$ cat src/rtl/inst_fetch_unit.sv
// inst_fetch_unit: instruction fetch front end.
// Drives the instruction ROM from the PC and queues {pc, inst} pairs for decode.
//
// Ports:
//   clk           system clock, all state updates on the rising edge
//   rst           synchronous reset, active-low
//   ce            ROM chip enable
//   addr          ROM byte address (the PC register)
//   inst          ROM data, valid in the same cycle as ce/addr
//   stall         pipeline stall, freezes fetch
//   branch_flag   single-cycle redirect request
//   branch_target redirect byte address
//   addr_misalign registered pulse: redirect target was not word aligned
//   id_valid      FIFO head valid toward decode
//   id_pc         PC of the head entry (0 when empty)
//   id_inst       instruction of the head entry (0 when empty)
//   id_ready      decode accepts the head this cycle
module inst_fetch_unit #(
   parameter logic [31:0] RESET_PC = 32'h0000_0000,
   parameter int          DEPTH    = 2,
   parameter logic [31:0] PC_STEP  = 32'd4
) (
   input  logic        clk,
   input  logic        rst,
   output logic        ce,
   output logic [31:0] addr,
   input  logic [31:0] inst,
   input  logic        stall,
   input  logic        branch_flag,
   input  logic [31:0] branch_target,
   output logic        addr_misalign,
   output logic        id_valid,
   output logic [31:0] id_pc,
   output logic [31:0] id_inst,
   input  logic        id_ready
);

   localparam int PW = (DEPTH > 1) ? $clog2(DEPTH) : 1;
   localparam int CW = $clog2(DEPTH + 1);
   localparam logic [CW-1:0] FULL = CW'(DEPTH);

   typedef enum logic [1:0] {
      IDLE,
      FETCH,
      HOLD
   } state_t;

   state_t state;
   state_t state_nxt;

   logic [31:0]   pc;
   logic [31:0]   mem_pc   [DEPTH];
   logic [31:0]   mem_inst [DEPTH];
   logic [PW-1:0] wr_ptr;
   logic [PW-1:0] rd_ptr;
   logic [CW-1:0] count;

   logic deq;
   logic enq;
   logic br;
   logic can_acc;

   assign addr     = pc;
   assign id_valid = (count != '0);
   assign id_pc    = id_valid ? mem_pc[rd_ptr]   : 32'h0;
   assign id_inst  = id_valid ? mem_inst[rd_ptr] : 32'h0;

   always_comb begin
      state_nxt = state;
      deq       = id_valid & id_ready;
      can_acc   = (count < FULL) | deq;
      // rst gating keeps the ROM disabled while reset is held
      ce        = rst & (state == FETCH) & ~stall & can_acc;
      br        = branch_flag & (state != IDLE);
      // the word read in a redirect cycle belongs to the old path
      enq       = ce & ~branch_flag;
      unique case (state)
         IDLE:    state_nxt = FETCH;
         FETCH:   if (stall) state_nxt = HOLD;
         HOLD:    if (!stall) state_nxt = FETCH;
         default: state_nxt = IDLE;
      endcase
   end

   always_ff @(posedge clk) begin
      if (!rst) begin
         state         <= IDLE;
         pc            <= RESET_PC;
         wr_ptr        <= '0;
         rd_ptr        <= '0;
         count         <= '0;
         addr_misalign <= 1'b0;
      end else begin
         state         <= state_nxt;
         addr_misalign <= br & (|branch_target[1:0]);
         if (br) begin
            pc     <= {branch_target[31:2], 2'b00};
            wr_ptr <= '0;
            rd_ptr <= '0;
            count  <= '0;
         end else begin
            if (enq) begin
               pc     <= pc + PC_STEP;
               wr_ptr <= wr_ptr + PW'(1);
            end
            if (deq) begin
               rd_ptr <= rd_ptr + PW'(1);
            end
            unique case ({enq, deq})
               2'b10:   count <= count + CW'(1);
               2'b01:   count <= count - CW'(1);
               default: ;
            endcase
         end
      end
   end

   // payload storage needs no reset: reads are masked by id_valid
   always_ff @(posedge clk) begin
      if (enq) begin
         mem_pc[wr_ptr]   <= pc;
         mem_inst[wr_ptr] <= inst;
      end
   end

endmodule

$ cat config.mk
export PLATFORM = ihp-sg13g2
export DESIGN_NAME = inst_fetch_unit
export DESIGN_NICKNAME = d
export VERILOG_FILES = /design/src/rtl/inst_fetch_unit.sv
export SDC_FILE = /design/constraint.sdc
export NUM_CORES = 1
export LEC_CHECK = 0
export ABC_CLOCK_PERIOD_IN_PS = 2200
export BUFFER_PORTS_ARGS = -buffer_cell sg13g2_buf_2
export CAP_MARGIN = 20
export CELL_PAD_IN_SITES_DETAIL_PLACEMENT = 0
export CELL_PAD_IN_SITES_GLOBAL_PLACEMENT = 1
export CORE_AREA = 20 20 200 220
export DETAILED_ROUTE_END_ITERATION = 8
export DIE_AREA = 0 0 220 240
export GPL_TIMING_DRIVEN = 0
export PLACE_DENSITY = 0.78
export SYNTH_ARGS = -nofsm -noshare
export SYNTH_HDL_FRONTEND = slang
export SYNTH_SLANG_ARGS = --single-unit
$ cat constraint.sdc
create_clock -name clk -period 2.2 [get_ports clk]
set_clock_uncertainty 0.05 [all_clocks]
set_input_delay 0.11 -clock clk [delete_from_list [all_inputs] [get_ports clk]]
set_output_delay 0.11 -clock clk [all_outputs]
set_load 0.01 [all_outputs]
# Word-level counts from Yosys, hierarchy flattened
# Memories as Yosys holds them, arrays and structs flattened. A register that Yosys moved wholly into a read port is not among the register bits.
# Index checks and enable logic that the tools add are counted.
[op_classes]
addsub = 5
order_cmp = 1
n_eq_ne = 6
n_mux = 14
bitwise_logic = 11
reduce_logical = 8
[op_table]
columns = ["op", "count"]
rows = [
  ["32-bit two-way mux", 4],
  ["32-bit by 3-bit adder with 32-bit output, second input constant", 1],
  ["2-bit nonzero test", 4],
  ["1-bit bitwise AND", 7],
  ["1-bit two-way mux", 6],
  ["2-bit case mux with 3 select lines", 1],
  ["2-bit by 1-bit == test with 1-bit output, second input constant", 2],
  ["2-bit == test, second input constant", 2],
  ["2-bit two-way mux", 2],
  ["2-bit inequality test, second input constant", 2],
  ["2-bit case mux with 2 select lines", 1],
  ["2-bit OR reduction", 2],
  ["1-bit NOT", 3],
  ["1-bit adder, second input constant", 2],
  ["2-bit by 1-bit adder with 2-bit output, second input constant", 1],
  ["2-bit logical NOT", 1],
  ["2-bit < comparator, second input constant", 1],
  ["2-bit AND reduction", 1],
  ["2-bit by 1-bit subtractor with 2-bit output, second input constant", 1],
  ["1-bit bitwise OR", 1],
]
[totals]
regBits = 39
ramBits = 128
input_bits = 69
output_inout_bits = 99
mem_count = 2
[memory_table]
columns = ["memory", "depth", "width", "read_ports", "rd_ports_with_merged_regs", "wr", "line_no", "source"]
rows = [
  ["mem_inst", 2, 32, 1, 1, 1, "53", "logic [31:0] mem_inst [DEPTH];"],
  ["mem_pc", 2, 32, 1, 1, 1, "52", "logic [31:0] mem_pc [DEPTH];"],
]

# Longest topological paths before layout
# Gate-level depths: netlist (run 1).
[logic_depth]
ltp_word = 7
ltp_mapped = 8

# Worst setup path before layout (run 1)
# Ideal clock, no wire load.
[synth_path]
kind = "register to register"
startpoint = "register pc[4] (netlist: addr[4])"
endpoint = "register pc[11] (netlist: addr[11])"
setup_time_ps = 126
arrival_ps = 1182
setup_slack_ps = 841
stages_incl_launch_ff = 8
path_buffers = 2
period_less_slack_ps = 1359
path_cell_list = "dfrbpq_1 -> buf_8 -> and4_2 -> and4_1 -> buf_8 -> and4_1 -> mux2_2 -> a21oi_1"
[synth_via]
elab_chain_cells = 3
[synth_rtl]
columns = ["item", "line_no", "source"]
rows = [
  ["start: declaration", "51", "logic [31:0] pc;"],
  ["start signal: assignment", "97", "pc <= {branch_target[31:2], 2'b00};"],
  ["start signal: assignment", "103", "pc <= pc + PC_STEP;"],
  ["32-bit by 3-bit adder with 32-bit output", "103", ""],
  ["32-bit two-way mux", "102", "if (enq) begin"],
  ["32-bit two-way mux", "96", "if (br) begin"],
]
# No other way between the ends. The select of a mux whose other input is x is not followed.
# A chain may end at the register's enable or synchronous reset.

# Worst setup path in the final report (run 1)
[layout_path]
startpoint = "register state[0]"
endpoint = "register pc[19] (netlist: addr[19])"
[layout_via]
elab_chain_cells = 6
elab_cells_between_ends = 9
cone_classes = "eq/ne (1); mux (1); bitwise (5); reduce/logical (2)"
[layout_rtl]
columns = ["item", "line_no", "source"]
rows = [
  ["start: declaration", "48", "state_t state;"],
  ["start signal: assignment", "94", "state <= state_nxt;"],
  ["2-bit by 1-bit == test with 1-bit output", "73", "ce = rst & (state == FETCH) & ~stall & can_acc;"],
  ["1-bit bitwise AND (3 in a row)", "73", ""],
  ["1-bit bitwise AND", "76", "enq = ce & ~branch_flag;"],
  ["2-bit nonzero test (no line)", "-", ""],
]
# Parallel ways exist; a longest one is shown, timed or not.

==> results.ini, run 1 <==
[run_status]
outcome=complete, but fails checks
violations=fanout limit

[timing]
worst_pin_slew_ns=0.3009
finalSetupViolations=0
finalMaxSlewViolations=0
period_share_pct=98.00
tns_ns=0
period_needed_ns=2.156
slew_headroom_pct=88.00
max_freq_mhz=463.8
finalWorstSetupSlack_ns=0.04399
grt_setup_unrepaired=yes
hold_viol_final=0
drv_fanout=1

[floorplan]
die-area_um2=52800
ios=168
die_h_um=240
fp-row-count=52
die_x_um=220
start_util_pct=42.48
nWellTaps=0
core-area_um2=35290

[final_layout]
antenna_cells=0
area_growth_pct=38.20
utilization_pct=58.71
fin_nets=1350
drive_above_1_share_pct=20.37

[grt]
grt_most_used_layer=Metal2
track_usage_pct=9.148
use_metal4_pct=0.3328
grtUsagemetal2_pct=22.20
grt_pass1_wl_um=54020
antenna_found_initial=0
first_global_vias=7422
grt_max_degree=17
grt-ovfl-total=0
use_metal3_pct=14.86

[route]
vias=6866
drt_iter0_markers=268
via_per_inst=5.360
drtPass1Iterations=4
wire_per_inst_um=28.34
drc_errors=0
wl_um=36300
ant_nets=0

[worst_hold_path]
holdPathEnd=addr[30]
hold_class=input port to flop
holdCritStartpoint=rst
whs_path_depth=3

[power]
ir_worst_vdd_v=0.006926
power.density_nw_per_um2=400.4
p_leak_nw=1058

[synthesis]
synthCells=781
yosysTopAreaCell=dfrbpq_1
ys_warn_count=1
yosys.cell_types.count=37
synth_area_per_cell_um2=19.19
ys_seq_area_share_pct=52.95
synthMostInstantiatedCell=dfrbpq_1
synth_area_um2=14990
synth_ff_type=dfrbpq_1
synthTopCellsByCount=dfrbpq_1 (162), mux2_1 (128), nand2_1 (91), a21oi_1 (88), nand2b_1 (69)
synth_top_area_share_pct=52.95
ys_seq_elements=162
synth_area_leaders=dfrbpq_1 (53%), mux2_1 (15%), a21oi_1 (5.3%)

[setup_path]
crit_type=flop to flop
r2r_slack_ns=0.04
arrival_ns=2.36
r2r_cells=9
cp-end-kind=flop
cp-start-kind=flop
critPathRequiredTime_ns=2.40
r2r_start=state[0]
critPathMaxFanout=8
r2r-end=addr[19]
critical_path.startpoint=state[0]

[flow_run]
max_cap_violations=0

[placement]
pre_cts_ws_ns=0.3554
dpl.hpwl_um=27560
io_buffers=162
routabilityCongestion=0.5398

[clock_tree]
cts_inserted_buffers=49
clkSlewWorstSetupHoldPaths_ns=0.03
cts_root_buf=buf_8
clock_path_buffers=3
clock_sinks=162
cts_tree=built
htreeDepth=5
clock_latency_ns=0.37

-- repair_timing --
action | in CTS | in global routing
pin swaps | 0 | 1
setup endpoints to repair | 2 | 32
resized for setup | 0 | 3
setup buffers | 0 | 1
hold buffers | 72 | 0
endpoints found under the hold margin | 100 | 0
-- metrics by stage --
step	cell area (µm²)	std cells	total power [W]	hold slack [ns]
finish	20720	1281	0.008295	0.04048
CTS	20700	1280	0.008319	0.02221
floorplan	16180	945	0.004861	0.1417
global placement	17650	1107	0.005046	0.2220
detailed placement	18020	1158	0.005080	0.2260
global route	20720	1281	0.008532	0.03616
-- cells in the final DEF, fill, tap and decap left out, drive strengths merged, types with 4 or more instances in the layout --
cell type      n
buf          336
tiehi        162
dfrbpq       162
mux2         131
nand2         91
a21oi         88
dlygate4sd3   72
nand2b        70
nor2          23
nand3         22
o21ai         19
and2          18
nand4         13
a22oi         12
inv            8
nor3           8
a221oi         6
and4           6
and3           5
nor2b          4
tielo          4
-- per-layer routing --
layer   share of wire [%]  wire length [µm]
Metal2                 53             19210
Metal4                1.9               690
Metal3                 45             16400
Metal5                  0                 0
-- kinds of logic (layout without fill, tap and decap cells) --
group | after synthesis | in the layout | share of synthesized area [%]
AO/OA/AOI/OAI | 128 | 128 | 8.180
XOR/XNOR | 6 | 6 | 0.5811
buffers and inverters | 80 | 416 | 6.198
flip-flops | 162 | 162 | 52.95
multiplexers | 131 | 131 | 15.89
other | 2 | 166 | 0.09684
AND/OR/NAND/NOR | 272 | 272 | 16.10
-- sequential cells by signal (all words and copies together), names as in the netlist, named ones only --
signal / flops
addr: 30
mem_pc: 60
wr_ptr: 1
addr_misalign: 1
state: 2
count: 2
mem_inst: 64
rd_ptr: 1
-- worst max path at each step --
stage / slack, ns / to / depth (start not counted)
global route: -0.07 / addr[19] / 9
finish: 0.04 / addr[19] / 9
floorplan: 0.84 / addr[11] / 7
CTS: 0.02 / id_pc[16] / 7
detailed placement: 0.36 / mem_inst[1][2] / 8
global placement: 0.59 / id_pc[15] / 6
-- report_power, final --
group          switching, W  internal [W]  total (W)
logic              0.000276      0.000368   0.000644
registers          0.000114       0.00437    0.00449
clock network       0.00100       0.00216    0.00316
-- critical path, cell delays in order (launching register included) --
cell and delay (ns):
dfrbpq_1 0.22, nand2b_1 0.15, nor4_2 0.24, buf_8 0.14, buf_1 0.18, buf_4 0.16, buf_1 0.18, nand3_1 0.15
a221oi_1 0.16, dlygate4sd3_1 0.40
-- final cells by class --
cell class | instances | area, µm²
Fill cell | 1875 | 14570
Tie cell | 166 | 1205
Sequential cell | 162 | 7938
Inverter | 6 | 32.66
Buffer | 73 | 889.1
Clock inverter | 2 | 10.89
Multi-Input combinational cell | 537 | 6109
Timing Repair Buffer | 286 | 3026
Clock buffer | 49 | 1504
Note: power is estimated with default switching activity, not from simulation.
==> run 2, diff against run 1 <==
==> config.mk (replaced) <==
export PLATFORM = ihp-sg13g2
export DESIGN_NAME = inst_fetch_unit
export DESIGN_NICKNAME = d
export VERILOG_FILES = /design/src/rtl/inst_fetch_unit.sv
export SDC_FILE = /design/constraint.sdc
export NUM_CORES = 1
export LEC_CHECK = 0
export ABC_AREA = 1
export ABC_CLOCK_PERIOD_IN_PS = 2200
export BUFFER_PORTS_ARGS = -buffer_cell sg13g2_buf_2
export CAP_MARGIN = 20
export CELL_PAD_IN_SITES_DETAIL_PLACEMENT = 0
export CELL_PAD_IN_SITES_GLOBAL_PLACEMENT = 1
export CORE_AREA = 20 20 194 214
export CTS_CLUSTER_SIZE = 5
export DETAILED_ROUTE_END_ITERATION = 8
export DIE_AREA = 0 0 214 234
export GPL_TIMING_DRIVEN = 0
export PLACE_DENSITY = 0.81
export SYNTH_ARGS = -nofsm -noshare
export SYNTH_HDL_FRONTEND = slang
export SYNTH_SLANG_ARGS = --single-unit
==> run 2 against run 1 <==
The flow still finishes with violations (fanout limit). Cell count up 12%. Critical path depth is 6 higher. Largest cell class unchanged. Critical endpoint is now addr[31]. Largest power group unchanged. Final area decreased by 3.7%. Combinational power down 11%.
==> results.ini, run 2 <==
[floorplan]
die_h_um=234  ; -2.5%
ios=168  ; unchanged
fp-row-count=50  ; -3.8%
start_util_pct=42.72  ; +0.24 points
nWellTaps=0  ; unchanged
core-area_um2=32840  ; -6.9%
die_x_um=214  ; -2.7%
die-area_um2=50080  ; -5.2%

[synthesis]
synthMostInstantiatedCell=o21ai_1
ys_warn_count=1  ; unchanged
synth_ff_type=dfrbpq_1
ys_seq_elements=162  ; unchanged
synth_top_area_share_pct=56.57  ; +3.6 points
synth_area_leaders=dfrbpq_1 (57%), o21ai_1 (12%), nand2_1 (7.6%)
synth_area_um2=14030  ; -6.4%
synthTopCellsByCount=o21ai_1 (181), dfrbpq_1 (162), nand2_1 (147), inv_1 (134), a21oi_1 (92)
ys_seq_area_share_pct=56.57  ; +3.6 points
yosysTopAreaCell=dfrbpq_1
synthCells=903  ; +16%
synth_area_per_cell_um2=15.54  ; -19%
yosys.cell_types.count=24  ; -35%

[placement]
pre_cts_ws_ns=-0.5443  ; -0.8997 ns
routabilityCongestion=0.5313  ; -1.6%
dpl.hpwl_um=27570  ; about the same
io_buffers=162  ; unchanged
place_area_um2=17100  ; -5.1%

[setup_path]
r2r-end=addr[31]
crit_family=simple AND/OR/NAND/NOR gates
slowest_stage=dfrbpq_2
crit_chain=nand3_1 -> nor3_2 -> nand4_1 -> buf_2 -> nor3_2 -> nand4_1 -> buf_2 -> nor3_2 -> nand4_1 -> buf_4 -> nor3_2 -> nand3_1 -> nand2_1 -> nand3_1 -> a21oi_2
critical_path.startpoint=addr[2]
critPathMaxFanout=6  ; -2
cp-start-kind=flop
crit_top_cell=nor3_2
critPathRequiredTime_ns=2.40  ; about the same
cp-end-kind=flop
crit_type=flop to flop
cpPeakStageDelay_ns=0.21  ; -0.19 ns
r2r_cells=15  ; +6
crit_buf_inv=3  ; -2
arrival_ns=2.27  ; -0.09 ns
r2r_start=addr[2]
r2r_slack_ns=0.13  ; +0.08 ns

[final_layout]
antenna_cells=0  ; unchanged
area_growth_pct=42.20
final_area_um2=19950  ; -3.7%
drive_above_1_share_pct=15.79  ; -4.6 points
final_cell_mix=o21ai_1 (181), buf_2 (165), tiehi (162)
fin_nets=1500  ; +11%
max_flop_register=mem_inst
final_common_cell=o21ai_1
largest_reg_flops=64  ; unchanged

[worst_hold_path]
hold_class=input port to flop
whs_path_depth=5  ; +2
holdCritStartpoint=id_ready

[clock_tree]
clock_path_buffers=3  ; unchanged
cts_root_buf=buf_8
cts_tree=built
htreeDepth=5  ; unchanged
cts_inserted_buffers=49  ; unchanged
clkSlewWorstSetupHoldPaths_ns=0.03  ; about the same
clock_latency_ns=0.37  ; about the same
clock_sinks=162  ; unchanged

[route]
vias=7445  ; +8.4%
drt_iter0_markers=339  ; +26%
drc_errors=0  ; unchanged
via_per_inst=5.203  ; -2.9%
drtPass1Iterations=4  ; unchanged
route.metal4.wl_um=1140  ; +65%
drt-metal2-wl_um=19270  ; +0.31%
wl_um=36180  ; -0.33%
wl_metal3_um=15760  ; -3.9%
wire_per_inst_um=25.28  ; -11%
ant_nets=0  ; unchanged

[run_status]
outcome=complete, but fails checks
violations=fanout limit

[timing]
drv_fanout=1  ; unchanged
max_freq_mhz=482.4  ; +4.0%
finalMaxSlewViolations=0  ; unchanged
worst_pin_slew_ns=0.2622  ; -0.03866 ns
tns_ns=0  ; unchanged
finalWorstSetupSlack_ns=0.1272  ; +0.08320 ns
finalSetupViolations=0  ; unchanged
slew_headroom_pct=89.54  ; +1.5 points
period_needed_ns=2.073  ; -0.08320 ns
hold_viol_final=0  ; unchanged
period_share_pct=94.22  ; -3.8 points
grt_setup_unrepaired=no

[power]
p_leak_nw=924.9  ; -13%
power.density_nw_per_um2=406.4  ; +1.5%
ir_worst_vdd_v=0.006317  ; -8.8%

[grt]
first_global_vias=7792  ; +5.0%
antenna_found_initial=0  ; unchanged
track_usage_pct=9.588  ; +0.44 points
grt_max_degree=17  ; unchanged
grt_pass1_wl_um=54470  ; +0.83%
grt-ovfl-total=0  ; unchanged

[flow_run]
max_cap_violations=0  ; unchanged

## run 2: power breakdown
part           switching, W  total [W]  internal (W)
combinational      0.000297   0.000570      0.000272
sequential         0.000114    0.00440       0.00428
clock              0.000983    0.00314       0.00216
## run 2: kinds of logic (layout without fill, tap and decap cells)
| family | after synthesis | count (layout) | share of synthesized area, % |
|---|---|---|---|
| buffers and inverters | 200 | 564 | 8.834 |
| XOR/XNOR | 5 | 5 | 0.5174 |
| AO/OA/AOI/OAI | 304 | 304 | 20.14 |
| other | 2 | 166 | 0.1035 |
| AND/OR/NAND/NOR | 217 | 217 | 12.15 |
| flip-flops | 162 | 162 | 56.57 |
| multiplexers | 13 | 13 | 1.681 |
## run 2: worst min-delay path: cells and delay by family
kind          cells  cell delay [ns]
xor+xnor          1             0.10
buf+inv           2             0.10
simple gates      2             0.10
## run 2: area by class of cell
type,instances,area [µm²]
timing repair buffer,313,3206
clock buffer,49,1504
fill,1804,12890
sequential,162,7942
clock inverter,2,10.89
buffer,66,509.8
inverter,134,729.4
tie,166,1205
multi-input combinational,539,4843
## run 2: timing repair
item | CTS | global route
gates cloned | 0 | 0
setup endpoints to repair | 16 | 84
gates resized for setup | 2 | 3
pin swaps | 7 | 9
endpoints found under the hold margin | 97 | 0
setup buffers | 10 | 14
hold buffers | 70 | 0
## run 2: how the worst max path moves through the flow
stage | end | cells after the start
floorplan | addr[31] | 13
global placement | addr[31] | 13
detailed placement | addr[31] | 13
CTS | addr[31] | 15
global route | addr[31] | 15
finish | addr[31] | 15
## run 2: metrics by stage
step                utilization [%]  power [W]  hold slack (ns)  std cells
finish                        60.75   0.008108          0.02914       1431
global route                  60.75   0.008367          0.01139       1431
CTS                           60.41   0.008131        0.0002102       1417
detailed placement            52.08   0.004904           0.2059       1286
global placement              50.82   0.004865           0.2000       1229
floorplan                         -   0.004689           0.1315       1067
## run 2: layer usage
layer	vias to the layer above	share of wire, %	global-route usage, %
Metal5	-	0.028	0
Metal2	3306	53	24.32
Metal3	135	44	14.93
Metal1	4000	-	-
Metal4	4	3.2	0.07925
==> run 3, diff against run 2 <==
--- a/config.mk
+++ b/config.mk
@@ -11,12 +11,12 @@
 export CAP_MARGIN = 20
 export CELL_PAD_IN_SITES_DETAIL_PLACEMENT = 0
 export CELL_PAD_IN_SITES_GLOBAL_PLACEMENT = 1
-export CORE_AREA = 20 20 194 214
+export CORE_AREA = 20 20 190 210
 export CTS_CLUSTER_SIZE = 5
 export DETAILED_ROUTE_END_ITERATION = 8
-export DIE_AREA = 0 0 214 234
+export DIE_AREA = 0 0 210 230
 export GPL_TIMING_DRIVEN = 0
-export PLACE_DENSITY = 0.81
+export PLACE_DENSITY = 0.85
 export SYNTH_ARGS = -nofsm -noshare
 export SYNTH_HDL_FRONTEND = slang
 export SYNTH_SLANG_ARGS = --single-unit
==> run 3 against run 2 <==
The flow still finishes with violations (fanout limit). Critical path type unchanged. Hold slack is essentially flat. Critical path depth unchanged. Largest cell class unchanged. Die area shrank 3.5%. Cell count is 0.21% higher. Worst setup slack better by 0.017 ns. Clock power barely moved.
==> results.ini, run 3 (same netlist as run 2, synthesis figures left out) <==
[run_status]
outcome=complete, but fails checks
violations=fanout limit

[floorplan]
nWellTaps=0  ; unchanged
die_x_um=210  ; -1.9%
start_util_pct=44.70  ; +2.0 points
ios=168  ; unchanged
die_h_um=230  ; -1.7%
fp-row-count=49  ; -2.0%
core-area_um2=31380  ; -4.4%
die-area_um2=48300  ; -3.5%

[timing]
finalMaxSlewViolations=0  ; unchanged
hold_viol_final=0  ; unchanged
period_share_pct=93.46  ; -0.76 points
max_freq_mhz=486.3  ; +0.81%
grt_setup_unrepaired=yes
tns_ns=0  ; unchanged
slew_headroom_pct=89.59  ; about the same
drv_fanout=1  ; unchanged
period_needed_ns=2.056  ; -0.01667 ns
finalSetupViolations=0  ; unchanged
whs_ns=0.02865  ; -0.0004913 ns
worst_pin_slew_ns=0.2611  ; -0.001102 ns

[setup_path]
r2r_slack_ns=0.14  ; +0.02 ns
arrival_ns=2.25  ; -0.02 ns
crit_buf_inv=3  ; unchanged
crit_chain=nand3_1 -> nor3_2 -> nand4_1 -> buf_2 -> nor3_2 -> nand4_1 -> buf_2 -> nor3_2 -> nand4_1 -> buf_4 -> nor3_2 -> nand3_1 -> nand2_1 -> nand3_1 -> a21oi_2
crit_type=flop to flop
critPathRequiredTime_ns=2.39  ; about the same
cpPeakStageDelay_ns=0.21  ; about the same
crit_family=simple AND/OR/NAND/NOR gates
crit_top_cell=nor3_2
cp-start-kind=flop
critPathMaxFanout=6  ; unchanged
cp-end-kind=flop
slowest_stage=dfrbpq_2

[grt]
first_global_vias=7709  ; -1.1%
antenna_found_initial=0  ; unchanged
grt_pass1_wl_um=53600  ; -1.6%
grt_max_degree=17  ; unchanged
grt-ovfl-total=0  ; unchanged
track_usage_pct=9.774  ; +0.19 points

[route]
wire_per_inst_um=24.66  ; -2.5%
ant_nets=0  ; unchanged
drtPass1Iterations=4  ; unchanged
vias=7462  ; +0.23%
drc_errors=0  ; unchanged
wl_um=35360  ; -2.3%
via_per_inst=5.204  ; about the same
drt_iter0_markers=381  ; +12%

[clock_tree]
clock_latency_ns=0.37  ; about the same
clkSlewWorstSetupHoldPaths_ns=0.03  ; about the same
cts_inserted_buffers=49  ; unchanged
cts_root_buf=buf_8
clock_path_buffers=3  ; unchanged
htreeDepth=5  ; unchanged
cts_tree=built
clock_sinks=162  ; unchanged

[final_layout]
final_common_cell=o21ai_1
antenna_cells=0  ; unchanged
final_cell_mix=o21ai_1 (181), buf_2 (164), tiehi (162)
regArea_um2=7943  ; about the same
fin_nets=1503  ; +0.20%
max_flop_register=mem_inst
instances_no_fill=1434  ; +0.21%
largest_reg_flops=64  ; unchanged
multi_input_area_um2=4846  ; about the same
n_fill_cell=1666  ; -7.6%
final_area_um2=19960  ; about the same
area_growth_pct=42.25  ; about the same
drive_above_1_share_pct=15.83  ; +0.037 points

[power]
ir_worst_vdd_v=0.007392  ; +17%
p_leak_nw=837.6  ; -9.4%
power.density_nw_per_um2=405.8  ; -0.16%

[flow_run]
max_cap_violations=0  ; unchanged

[placement]
io_buffers=162  ; unchanged
dp.cells=1286  ; unchanged
routabilityCongestion=0.5664  ; +6.6%
place_area_um2=17100  ; unchanged
dpl.hpwl_um=26820  ; -2.7%

[worst_hold_path]
hold_class=input port to flop

## run 3: cell count changes in the layout (fill, tap and decap cells not counted)
cell / delta
nand2_2: +1
buf_2: -1
dfrbpq_2: +1
buf_1: +6
dfrbpq_1: -1
nand2_1: -1
dlygate4sd3_1: -2
## run 3: final timing paths
kind / to / cells after the start / from
worst min register to register: mem_pc[0][23] / 2 / mem_pc[0][23]
worst max register to register: addr[31] / 15 / addr[2]
worst min-delay path: rd_ptr / 5 / id_ready
worst max-delay path: addr[31] / 15 / addr[2]
## run 3: worst min-delay path: stages
cell     delay [ns]
buf_2          0.06
inv_1          0.04
nor2_1         0.07
xnor2_1        0.10
nor2_1         0.03
## run 3: area by class of cell
cell class / instances / area share, %
clock inverters: 2 / 0.05455
inverters: 134 / 3.655
plain buffers: 66 / 2.555
repair buffers: 316 / 16.07
flip-flops and latches: 162 / 39.80
tie cells: 166 / 6.037
clock buffers: 49 / 7.537
multi-input cells: 539 / 24.28
## run 3: through the flow
stage | util [%] | total power (W) | setup WS (ns)
3_3_place_gp | 53.18 | 0.004864 | -0.5219
6_report | 63.59 | 0.008099 | 0.1439
5_1_grt | 63.59 | 0.008348 | -0.02802
4_1_cts | 63.10 | 0.008113 | 0.005059
2_1_floorplan | - | 0.004689 | 0.1166
3_5_place_dp | 54.50 | 0.004901 | -0.5116
## run 3: what timing repair did
| action | CTS | global route |
|---|---|---|
| setup buffers | 9 | 20 |
| pin swaps | 6 | 8 |
| resized for setup | 3 | 3 |
| endpoints found under the setup margin | 15 | 84 |
| hold buffers | 68 | 0 |
| endpoints found under the hold margin | 97 | 0 |
## run 3: layer usage
layer	wire length (µm)	vias to the layer above	global-route usage, %	share of wire (%)
Metal5	0	-	0	0
Metal4	834	0	0	2.4
Metal3	15520	107	15.06	44
Metal2	19010	3361	25.30	54
Metal1	-	3994	-	-
## run 3: power breakdown
| group | switching [W] | total, W | internal [W] |
|---|---|---|---|
| Combinational | 0.000296 | 0.000568 | 0.000272 |
| Clock | 0.000975 | 0.00313 | 0.00216 |
| Sequential | 0.000114 | 0.00440 | 0.00428 |
